`config.mk`:
```
export PLATFORM = ihp-sg13g2
export DESIGN_NAME = ahb_mem_bridge
export DESIGN_NICKNAME = d
export VERILOG_FILES = /design/src/rtl/ahb_mem_bridge.sv
export SDC_FILE = /design/constraint.sdc
export NUM_CORES = 1
export LEC_CHECK = 0
export BUFFER_PORTS_ARGS = -buffer_cell sg13g2_buf_4
export CORE_UTILIZATION = 50
export DETAILED_ROUTE_END_ITERATION = 10
export PLACE_DENSITY = 0.88
export SLEW_MARGIN = 15
export SYNTH_ARGS = -nofsm -noshare
export SYNTH_HDL_FRONTEND = slang
export SYNTH_SLANG_ARGS = --single-unit
```
`constraint.sdc`:
```
create_clock -name clk -period 3.6 [get_ports clk]
set_clock_uncertainty 0.1 [all_clocks]
set_input_delay 0.18 -clock clk [delete_from_list [all_inputs] [get_ports clk]]
set_output_delay 0.18 -clock clk [all_outputs]
set_load 0.03 [all_outputs]
```
`src/rtl/ahb_mem_bridge.sv`:
```
// AHB-Lite subordinate that turns each accepted transfer into one memory-controller
// request, stretching the data phase on WAIT and issuing the two-cycle ERROR response.
module ahb_mem_bridge #(
  parameter int DataWidth = 32,
  parameter int AddrWidth = 32,
  parameter int MaxWait   = 16
) (
  input  logic                 clk,
  input  logic                 reset,
  input  logic                 hsel,
  input  logic [1:0]           htrans,
  input  logic [AddrWidth-1:0] haddr,
  input  logic                 hwrite,
  input  logic [2:0]           hsize,
  input  logic [DataWidth-1:0] hwdata,
  input  logic                 hready,
  output logic                 hreadyout,
  output logic                 hresp,
  output logic [DataWidth-1:0] hrdata,
  output logic                 req,
  output logic [AddrWidth-1:0] addr,
  output logic [DataWidth-1:0] wData,
  output logic                 write,
  input  logic [1:0]           resp,
  input  logic [DataWidth-1:0] rData
);

  localparam logic [2:0] BusSize = 3'($clog2(DataWidth / 8));
  localparam int         CntW    = $clog2(MaxWait + 1);

  typedef enum logic [1:0] {S_IDLE, S_ACCESS, S_ERR1, S_ERR2} state_t;

  state_t                 r_state;
  state_t                 w_state_nxt;
  logic [CntW-1:0]        r_wait_cnt;
  logic [CntW-1:0]        w_wait_cnt_nxt;
  logic [AddrWidth-1:0]   r_addr;
  logic                   r_write;
  logic [DataWidth-1:0]   r_hrdata;
  logic                   w_accept;
  logic                   w_take;
  logic                   w_rd_done;
  state_t                 w_acc_state;
  logic                   w_unused;

  // Without byte strobes a write must cover the whole bus word.
  function automatic logic f_xfer_bad(input logic [AddrWidth-1:0] a,
                                      input logic [2:0]           sz,
                                      input logic                 wr);
    logic [AddrWidth-1:0] mask;
    mask = (AddrWidth'(1) << sz) - AddrWidth'(1);
    return ((a & mask) != '0) || (sz > BusSize) || (wr && (sz != BusSize));
  endfunction

  assign w_accept    = hsel & htrans[1] & hready;
  assign w_acc_state = f_xfer_bad(haddr, hsize, hwrite) ? S_ERR1 : S_ACCESS;
  assign w_unused    = htrans[0];

  always_comb begin
    w_state_nxt    = r_state;
    w_wait_cnt_nxt = '0;
    w_take         = 1'b0;
    w_rd_done      = 1'b0;
    hreadyout      = 1'b1;
    hresp          = 1'b0;
    req            = 1'b0;
    case (r_state)
      S_IDLE, S_ERR2: begin
        hresp       = (r_state == S_ERR2);
        w_state_nxt = S_IDLE;
        if (w_accept) begin
          w_take      = 1'b1;
          w_state_nxt = w_acc_state;
        end
      end
      S_ACCESS: begin
        req       = 1'b1;
        hreadyout = 1'b0;
        if (resp == 2'b00) begin
          hreadyout   = 1'b1;
          w_rd_done   = ~r_write;
          w_state_nxt = S_IDLE;
          if (w_accept) begin
            w_take      = 1'b1;
            w_state_nxt = w_acc_state;
          end
        end else if (resp == 2'b10) begin
          if (r_wait_cnt == CntW'(MaxWait - 1)) begin
            w_state_nxt = S_ERR1;
          end else begin
            w_wait_cnt_nxt = r_wait_cnt + 1'b1;
          end
        end else begin
          w_state_nxt = S_ERR1;
        end
      end
      S_ERR1: begin
        hresp       = 1'b1;
        hreadyout   = 1'b0;
        w_state_nxt = S_ERR2;
      end
      default: w_state_nxt = S_IDLE;
    endcase
  end

  always_ff @(posedge clk) begin
    if (reset) begin
      r_state    <= S_IDLE;
      r_wait_cnt <= '0;
      r_addr     <= '0;
      r_write    <= 1'b0;
      r_hrdata   <= '0;
    end else begin
      r_state    <= w_state_nxt;
      r_wait_cnt <= w_wait_cnt_nxt;
      if (w_take) begin
        r_addr  <= haddr;
        r_write <= hwrite;
      end
      if (w_rd_done) begin
        r_hrdata <= rData;
      end
    end
  end

  // Completing reads bypass the register so data returns in the same cycle.
  assign hrdata = w_rd_done ? rData : r_hrdata;
  assign addr   = r_addr;
  assign write  = r_write;
  assign wData  = hwdata;

endmodule

```
==> metrics.sh, run 1 <==
POWER.SHARE.COMBINATIONAL=0.105
LAYOUT_COMMON_CELLS='143 x buf_4, 72 x dfrbpq_1, 72 x tiehi, 36 x a21oi_1'
FAILED_CHECKS='fanout limit'
TOTALNEGATIVESETUPSLACK_PS=0
CTS_BUFFER_DEPTH=2
SLEW_VIOLATIONS=0
POST_SYNTH_MAIN_AREA_CONTRIBUTORS='dfrbpq_1 57%, mux2_2 10%, buf_1 5.5%'
FINAL_HOLD_VIOL_COUNT=0
TIMING.CRITICAL_PATH.SLOWEST_STAGE_CELL='buf_1'
POST_SYNTHESIS_CELLS=330
PERIOD_MINUS_SLACK_PS=2000
POST_CTS.RESIZED_INSTANCES=0
CLOCK_SINK_COUNT=72
WORSTPATHREQUIRED_PS=3320
CRIT_PATH_CELL_TRACE='nand2b_2 > nor3_2 > buf_1 > buf_1 > mux2_2 > buf_4'
GPL.FINAL_WEIGHTED_CONGESTION=0.573
ROUTED_VIA_DENSITY=5.28
FLOORPLAN.DIE_AREA_UM2=21500
SYNTH_LARGEST_AREA_CELL='dfrbpq_1'
GRT_OVERFLOW=0
HTREE_NUM_LEVELS=4
FIRST_GLOBAL_VIAS=3177
DRT.ANTENNA.VIOLATING_NETS=0
CTS_INSERTED_BUFFERS=17
VIAS=3034
INTPOWER_mW=1.55
FLOORPLAN.CORE_AREA_UM2=12200
FANOUT_VIOLATIONS=1
AREA.GROWTH.SYNTH_TO_FINAL_PCT=52.9
SWSHARE=0.170
CLASS_OF_THE_MOST_CRITICAL_SETUP_PATH='reg -> out'
POWER_DENSITY_nW_PER_UM2=196
SLEW-LIMIT-HEADROOM=0.861
CRIT_PATH_END_KIND='output pin'
STATUS='finished, violations left'
TIGHTESTPINTRANSITION_PS=350
SYNTHESIS.AREA_PER_INSTANCE_UM2=18.9
FILLERS=452
CLKPWRFRAC=0.298
CRITICAL_PATH.MAX_STAGE_DELAY_PS=270
DIE_WIDTH_UM=147
POSTCTSSETUPBUFFERS=0
TOTAL_SWITCHING_POWER_mW=0.317
TOP_LEVEL_PORTS=208
CP_DATA_ARRIVAL_TIME_PS=1720
IR_WORST_VDD_V=0.00206
NUMBER_OF_SYNTHESIZED_REGISTER_BITS=72
INITIAL_CORE_UTIL=0.512
DP.FINAL_HPWL_UM=11700
CP_COMMON_CELL='buf_1'
TIMING.FINAL.CRIT_SHARE=0.556
SHARE_OF_THE_CORE_FILLED_WITH_CELLS_IN_THE_FINAL_LAYOUT=0.783
GRT_START_MAX_NET_PINS=17
CRIT_FAMILY='buffers and inverters'
DRT-PASS1-ITER-COUNT=4
TOTAL_ROUTING_USAGE_GR=0.101
DESIGN.FINAL.NETS=677
FINALPOWER_mW=1.86
CORE.ROWCOUNT=29
CLK-INSERTION-DELAY-LATE_PS=330
REMAINING_DRC_ERRORS=0
FMAX_MHz=500
SYNTH_SEQ_AREA_SHARE=0.566
POSTROUTEWIRELENGTH_UM=15600
NUMBER_OF_WARNINGS_PRINTED_DURING_YOSYS_SYNTHESIS=1
WORST_SETUP_PATH_START_KIND='register'
SYN_AREA_UM2=6230
PATH_BUF_INV=3
NWELLTAPS=0
CRIT_FANOUT=8
MOSTFREQUENTLAYOUTCELL='buf_4'
SYNTH.DISTINCT_CELLS=28
IO_BUFFER_COUNT=142
LEAKAGEPOWER_nW=260
GRT_ANTENNA_BEFORE_REPAIR=0
WIRE_LENGTH_OF_THE_FIRST_GLOBAL_ROUTING_PASS_UM=23800
SHARE_SEQ_OF_TOTAL_POWER=0.597
ROUTED_LEN_INST_UM=27.2
FINAL_LAYOUT_SIZE_SUFFIX_GT1_FRAC=0.337
UNREPAIRED_SETUP_ENDPOINTS_AFTER_GLOBAL_ROUTING='false'
FIN_HOLD_WS_PS=31.0
ANTENNA-DIODE-COUNT=0
MAX_CAP_VIOLATIONS=0
ROOT_BUFFER='buf_4'
TIMING.FINAL.SETUP_VIOLATIONS=0
INITIALDRTVIOLATIONCOUNT=208
DIE_HEIGHT_UM=147
TIMING.HOLD.WORST.CLASS='in -> reg'
TRITONCTS='done'
WORST_SETUP_HOLD_PATH_CLK_SLEW_PS=30
SYNTH_FF_TYPE='dfrbpq_1'
SYNTH_TOP_AREA_SHARE=0.566
## state kept, by name, indices dropped and copies added, names as in the netlist
name and flops:
addr 32, r_hrdata 32, r_wait_cnt 5, r_state 2
write 1
## power by group through the flow
stage	registers [mW]	logic (mW)	clock network [mW]
3_5_place_dp	1.12	0.166	0
4_1_cts	1.11	0.191	0.567
3_3_place_gp	1.12	0.162	0
5_1_grt	1.11	0.209	0.599
6_report	1.11	0.196	0.556
2_1_floorplan	1.13	0.0952	0
## kinds of logic after synthesis
group	synth area share
flip-flops	0.566
AO/OA/AOI/OAI	0.108
other	0.00117
XOR/XNOR	0.00699
multiplexers	0.103
buffers and inverters	0.0836
AND/OR/NAND/NOR	0.131
## stage by stage
step / instance area (um^2) / worst slack [ps] / instances
2_1_floorplan: 6740 / 2290 / 401
3_3_place_gp: 8530 / 1970 / 516
3_5_place_dp: 8530 / 1900 / 516
4_1_cts: 9520 / 1580 / 575
5_1_grt: 9520 / 1470 / 575
6_report: 9520 / 1600 / 575
## per-layer routing
metal / routed length (um) / track usage
Metal5: 7 / 0
Metal4: 452 / 0.00258
Metal3: 6730 / 0.151
Metal2: 8450 / 0.263
## synth_stat cells (2+ instances only)
library cell and instances:
a21oi_1 36, and2_1 35, and3_1 3, buf_1 47, buf_2 4, buf_4 3, buf_8 3, dfrbpq_1 72
inv_1 4, mux2_2 32, nand2_1 2, nand3_1 35, nor2_1 3, nor2b_1 3, o21ai_1 34, xnor2_1 2
## worst register-to-register path, stage delays in order (launching register included)
cell,delay [ps]
dfrbpq_1,190
nand2b_2,130
inv_1,50
a21o_1,160
buf_1,180
buf_1,200
buf_1,220
o21ai_1,120
a21oi_1,100
## final timing paths
| kind | slack, ps | depth (start not counted) | from | endpoint |
|---|---|---|---|---|
| hold reg to reg | 190 | 1 | r_wait_cnt[4] | r_wait_cnt[4] |
| setup / recovery | 1600 | 6 | r_state[1] | hrdata[20] |
| setup reg to reg | 2010 | 8 | r_state[1] | addr[9] |
| hold / removal | 30 | 3 | reset | r_hrdata[2] |
## layout make-up
class	instances	area (um^2)	area share
sequential	72	3530	0.370
multi-input combinational	195	2170	0.228
clock buffer	17	392	0.0412
inverter	5	29.0	0.00305
clock inverter	8	43.5	0.00457
timing repair buffer	206	2830	0.298
tie	72	523	0.0549
## what timing repair did
action,CTS,global route
setup endpoints to repair,0,0
hold endpoints to repair,34,0
hold buffers,34,0
Power figures use the tool's default switching activity.
==> inputs of run 2 (changes only) <==
--- a/config.mk
+++ b/config.mk
@@ -6,9 +6,9 @@
 export NUM_CORES = 1
 export LEC_CHECK = 0
 export BUFFER_PORTS_ARGS = -buffer_cell sg13g2_buf_4
-export CORE_UTILIZATION = 50
+export CORE_UTILIZATION = 46
 export DETAILED_ROUTE_END_ITERATION = 10
-export PLACE_DENSITY = 0.88
+export PLACE_DENSITY = 0.81
 export SLEW_MARGIN = 15
 export SYNTH_ARGS = -nofsm -noshare
 export SYNTH_HDL_FRONTEND = slang
==> constraint.sdc (replaced) <==
create_clock -name clk -period 1.94 [get_ports clk]
set_clock_uncertainty 0.1 [all_clocks]
set_input_delay 0.097 -clock clk [delete_from_list [all_inputs] [get_ports clk]]
set_output_delay 0.097 -clock clk [all_outputs]
set_load 0.03 [all_outputs]
==> run 2 against run 1 <==
The flow still finishes with violations (fanout limit); largest power group unchanged; highest routed layer is now Metal4; die area grew 6.6%; largest cell class unchanged; routed wire length grew 1.2%; final cell count grew 6.6%.
==> metrics.sh, run 2 (same netlist as run 1, synthesis figures left out) <==
STATUS='finished, violations left'
FAILED_CHECKS='fanout limit'
PRECTSSETUPSLACK_PS=329
MAX_CAP_VIOLATIONS=0
CRITICAL_PATH.MAX_STAGE_DELAY_PS=400
AREA.GROWTH.SYNTH_TO_FINAL_PCT=62.7
CLK-INSERTION-DELAY-LATE_PS=330
WORST_SETUP_PATH_START_KIND='register'
LAYOUT.CELLS.NON_FILLER=613
POWER_DENSITY_nW_PER_UM2=346
UNREPAIRED_SETUP_ENDPOINTS_AFTER_GLOBAL_ROUTING='false'
GRT_ANTENNA_BEFORE_REPAIR=0
FINAL_HOLD_VIOL_COUNT=0
WIRE_LENGTH_OF_THE_FIRST_GLOBAL_ROUTING_PASS_UM=24100
TIMING.CRITICAL_PATH.SLOWEST_STAGE_CELL='dlygate4sd3_1'
NWELLTAPS=0
IR_WORST_VDD_V=0.00783
FLOORPLAN.DIE_AREA_UM2=22900
DR.MAX_LAYER_USED='Metal4'
TOTAL_ROUTING_USAGE_GR=0.0936
INITIAL_CORE_UTIL=0.475
CRIT_PATH_CELL_TRACE='nand2b_2 > inv_1 > a21o_1 > inv_2 > buf_1 > buf_1 > a221oi_1 > dlygate4sd3_1'
DESIGN.FINAL.NETS=715
ANTENNA-DIODE-COUNT=0
SHARE_OF_THE_CORE_FILLED_WITH_CELLS_IN_THE_FINAL_LAYOUT=0.772
MIN-DELAY-START='hsel'
CLOCK_SINK_COUNT=72
PLACE_AREA_UM2=8560
MULTIINPUTGATEAREA_UM2=2170
GPL.FINAL_WEIGHTED_CONGESTION=0.573
CTS_BUFFER_DEPTH=2
CRIT_PATH_END_KIND='register'
CTS_INSERTED_BUFFERS=17
FLOORPLAN.CORE_AREA_UM2=13100
ROOT_BUFFER='buf_4'
LAYOUT_COMMON_CELLS='145 x buf_4, 72 x dfrbpq_1, 72 x tiehi, 69 x dlygate4sd3_1, 36 x a21oi_1'
CORE.ROWCOUNT=30
CLASS_OF_THE_MOST_CRITICAL_SETUP_PATH='reg -> reg'
CRITICAL_PATH.REG2REG.STARTPOINT='r_state[1]'
TIGHTESTPINTRANSITION_PS=259
ROUTED_LEN_INST_UM=25.8
DIE_HEIGHT_UM=151
METAL3_LENGTH_UM=6600
INITIALDRTVIOLATIONCOUNT=258
WORST_SETUP_HOLD_PATH_CLK_SLEW_PS=30
CP_DATA_ARRIVAL_TIME_PS=1910
FMAX_MHz=556
CP-STARTPOINT='r_state[1]'
TIMING.FINAL.SETUP_VIOLATIONS=0
FINALWORSTSETUPSLACK_PS=143
STDCELL_AREA_UM2=10100
FIN_HOLD_WS_PS=30.5
FINAL_LAYOUT_SIZE_SUFFIX_GT1_FRAC=0.321
HOLDPATHEND='addr[2]'
ROUTED_VIA_DENSITY=5.15
RR_WORST_DEPTH=8
DRT.ANTENNA.VIOLATING_NETS=0
CRIT_FANOUT=8
REMAINING_DRC_ERRORS=0
GRT_OVERFLOW=0
TIMING.HOLD.WORST.CLASS='in -> reg'
HOLD_PATH_DEPTH=4
DR_WL_METAL4_UM=304
IO_BUFFER_COUNT=142
HTREE_NUM_LEVELS=4
R2R-END='r_state[1]'
PERIOD_MINUS_SLACK_PS=1800
DIE_WIDTH_UM=151
FINALPOWER_mW=3.51
DRT-PASS1-ITER-COUNT=4
TRITONCTS='done'
DP.FINAL_HPWL_UM=11300
VIAS=3154
FANOUT_VIOLATIONS=1
LEAKAGEPOWER_nW=299
PLACEDCELLCOUNT=518
SLEW-LIMIT-HEADROOM=0.897
TOP_LEVEL_PORTS=208
TOTALNEGATIVESETUPSLACK_PS=0
GRT_START_MAX_NET_PINS=17
WORSTPATHREQUIRED_PS=2050
MOSTFREQUENTLAYOUTCELL='buf_4'
FILLERS=476
REGISTER_AREA_UM2=3530
CP_COMMON_CELL='buf_1'
TIMING.FINAL.CRIT_SHARE=0.926
WORST-R2R-SETUP-SLACK_PS=140
WL_METAL2_UM=8920
POSTROUTEWIRELENGTH_UM=15800
SLEW_VIOLATIONS=0
FIRST_GLOBAL_VIAS=3316
run 2: changes by cell type in the layout (fill, tap and decap cells not counted), sizes merged:
cell         change
buf              +3
dlygate4sd3     +35
run 2: report_power, final:
part,internal (mW),switching [mW]
registers,2.05,0.0112
logic,0.226,0.186
clock network,0.633,0.399
run 2: worst max path at each step:
stage,end,slack [ps]
4_1_cts,r_state[1],180
3_5_place_dp,r_hrdata[7],330
5_1_grt,r_state[1],10
3_3_place_gp,hrdata[24],570
6_report,r_state[1],140
2_1_floorplan,addr[23],630
run 2: per-layer routing:
layer   track usage  vias up
Metal2        0.250     1430
Metal5            0        -
Metal1            -     1655
Metal3        0.138       69
Metal4     0.000591        0
run 2: critical path, delay by kind of cell, from the launching register on:
kind / cells / cell delay (ps)
buffers and inverters: 5 / 880
and+or+nand+nor: 1 / 120
AOI/OAI and AO/OA: 2 / 390
DFF: 1 / 180
run 2: area by class of cell:
cell class,count,share of cell area
timing repair buffer,244,0.340
sequential,72,0.348
clock buffer,17,0.0387
multi-input combinational,195,0.214
tie,72,0.0516
inverter,5,0.00287
clock inverter,8,0.00430
run 2: what timing repair did:
| action | 4_1_cts | 5_1_grt |
|---|---|---|
| endpoints found under the setup margin | 8 | 0 |
| hold buffers | 69 | 0 |
| hold endpoints to repair | 67 | 0 |
| setup buffers | 1 | 0 |
| resized for setup | 0 | 0 |
==> inputs of run 3 (changes only) <==
--- a/config.mk
+++ b/config.mk
@@ -6,6 +6,7 @@
 export NUM_CORES = 1
 export LEC_CHECK = 0
 export BUFFER_PORTS_ARGS = -buffer_cell sg13g2_buf_4
+export CORE_ASPECT_RATIO = 2
 export CORE_UTILIZATION = 46
 export DETAILED_ROUTE_END_ITERATION = 10
 export PLACE_DENSITY = 0.81
==> run 3 against run 2 <==
The run still ends with fanout limit unresolved; global-route usage increased by 0.23 points; total power increased by 20%; utilization increased by 0.54 points; final area increased by 1.8%; first-iteration DRC count decreased by 55%; non-clock buffer count decreased by 12; critical endpoint is now hrdata[13]; largest power group unchanged.
==> metrics.sh, run 3 (same netlist as run 1, synthesis figures left out) <==
TIMING.FINAL.CRIT_SHARE=0.925
CRITICAL_PATH_CELL_COUNT=8
PATH_BUF_INV=5
REGISTER_AREA_UM2=3530
ANTENNA-DIODE-COUNT=0
CORE.ROWCOUNT=43
SLEW-LIMIT-HEADROOM=0.868
ROUTED_VIA_DENSITY=5.30
FMAX_MHz=557
DRT-PASS1-ITER-COUNT=4
WIRE_LENGTH_OF_THE_FIRST_GLOBAL_ROUTING_PASS_UM=23900
INITIAL_CORE_UTIL=0.469
SHARE_OF_THE_CORE_FILLED_WITH_CELLS_IN_THE_FINAL_LAYOUT=0.778
VIAS=3184
IO_BUFFER_COUNT=142
CRIT_FAMILY='buffers and inverters'
CTS_BUFFER_DEPTH=2
FINALWORSTSETUPSLACK_PS=146
FIRST_GLOBAL_VIAS=3316
STATUS='finished, violations left'
MAX_CAP_VIOLATIONS=0
NWELLTAPS=0
STDCELL_AREA_UM2=10300
GPL.FINAL_WEIGHTED_CONGESTION=0.562
PLACE_AREA_UM2=8560
FANOUT_VIOLATIONS=1
FINAL_HOLD_VIOL_COUNT=0
GRT_OVERFLOW=0
DIE_WIDTH_UM=117
LEAKAGEPOWER_nW=299
PERIOD_MINUS_SLACK_PS=1790
TIMING.HOLD.WORST.CLASS='in -> reg'
FLOORPLAN.CORE_AREA_UM2=13300
POWER_DENSITY_nW_PER_UM2=409
FIN_HOLD_WS_PS=5.51
DIE_HEIGHT_UM=200
TIMING.CRITICAL_PATH.SLOWEST_STAGE_CELL='dlygate4sd3_1'
FINALPOWER_mW=4.22
TRITONCTS='done'
POSTROUTEWIRELENGTH_UM=16000
ROOT_BUFFER='buf_8'
PRECTSSETUPSLACK_PS=488
DP.FINAL_HPWL_UM=11300
TIGHTESTPINTRANSITION_PS=331
LAYOUT_COMMON_CELLS='142 x buf_4, 72 x dfrbpq_1, 72 x tiehi, 59 x dlygate4sd3_1, 36 x a21oi_1'
LAYOUT.CELLS.NON_FILLER=601
PLACEDCELLCOUNT=517
HOLD_PATH_DEPTH=4
CLOCK_SINK_COUNT=72
TOP_LEVEL_PORTS=208
CTS_INSERTED_BUFFERS=17
DESIGN.FINAL.NETS=703
ROUTED_LEN_INST_UM=26.5
AREA.GROWTH.SYNTH_TO_FINAL_PCT=65.6
MULTIINPUTGATEAREA_UM2=2170
CLASS_OF_THE_MOST_CRITICAL_SETUP_PATH='in -> out'
CP_COMMON_CELL='buf_4'
TOTAL_ROUTING_USAGE_GR=0.0959
MOSTFREQUENTLAYOUTCELL='buf_4'
CP_DATA_ARRIVAL_TIME_PS=1600
REMAINING_DRC_ERRORS=0
CRIT_PATH_END_KIND='output pin'
TOTALNEGATIVESETUPSLACK_PS=0
CLK-INSERTION-DELAY-LATE_PS=290
SLEW_VIOLATIONS=0
RR_WORST_DEPTH=8
FILLERS=493
WORST_SETUP_HOLD_PATH_CLK_SLEW_PS=30
IR_WORST_VDD_V=0.00492
GRT_START_MAX_NET_PINS=17
WORST_SETUP_PATH_START_KIND='input pin'
POSTCTSSETUPBUFFERS=0
INITIALDRTVIOLATIONCOUNT=117
DRT.ANTENNA.VIOLATING_NETS=0
FINAL_LAYOUT_SIZE_SUFFIX_GT1_FRAC=0.328
FLOORPLAN.DIE_AREA_UM2=23400
UNREPAIRED_SETUP_ENDPOINTS_AFTER_GLOBAL_ROUTING='false'
TIMING.FINAL.SETUP_VIOLATIONS=0
GRT_ANTENNA_BEFORE_REPAIR=0
HTREE_NUM_LEVELS=4
CRITICAL_PATH.MAX_STAGE_DELAY_PS=370
WORSTPATHREQUIRED_PS=1740
FAILED_CHECKS='fanout limit'
CRIT_PATH_CELL_TRACE='dlygate4sd3_1 > buf_4 > or2_1 > nor3_2 > buf_8 > buf_2 > mux2_2 > buf_4'
CRIT_FANOUT=8
run 3: cell count changes in the layout (fill, tap and decap cells not counted):
cell / before / now
buf_1: 30 / 28
buf_16: 0 / 16
buf_2: 1 / 2
buf_4: 145 / 142
buf_8: 16 / 2
dlygate4sd3_1: 69 / 59
run 3: area by class of cell:
cell class / count / share of cell area
Sequential cell: 72 / 0.342
Timing Repair Buffer: 232 / 0.317
Multi-Input combinational cell: 195 / 0.211
Clock buffer: 17 / 0.0727
Tie cell: 72 / 0.0507
Clock inverter: 8 / 0.00422
Inverter: 5 / 0.00281
run 3: path summary, 6_finish.rpt:
| check | start | to | slack (ps) |
|---|---|---|---|
| setup / recovery | resp[0] | hrdata[13] | 150 |
| hold / removal | resp[1] | r_state[1] | 6 |
| setup reg to reg | r_state[1] | addr[11] | 390 |
| hold reg to reg | r_wait_cnt[4] | r_wait_cnt[4] | 190 |
run 3: layer usage:
metal	up-vias	track usage	routed length, um
Metal1	1628	-	-
Metal2	1489	0.264	8830
Metal3	67	0.137	6770
Metal4	0	0	354
Metal5	-	0	0
run 3: power by group:
group	internal [mW]	total [mW]	switching, mW
Combinational	0.214	0.396	0.182
Sequential	2.05	2.07	0.0117
Clock	1.24	1.75	0.510
run 3: worst min-delay path, delay by kind of cell:
family / cells / cell delay [ps]
AOI/OAI and AO/OA: 2 / 160
buffers and inverters: 2 / 100
run 3: repair_timing:
item	4_1_cts	5_1_grt
endpoints found under the hold margin	56	2
setup endpoints to repair	0	0
gates resized for setup	0	0
hold buffers	57	2
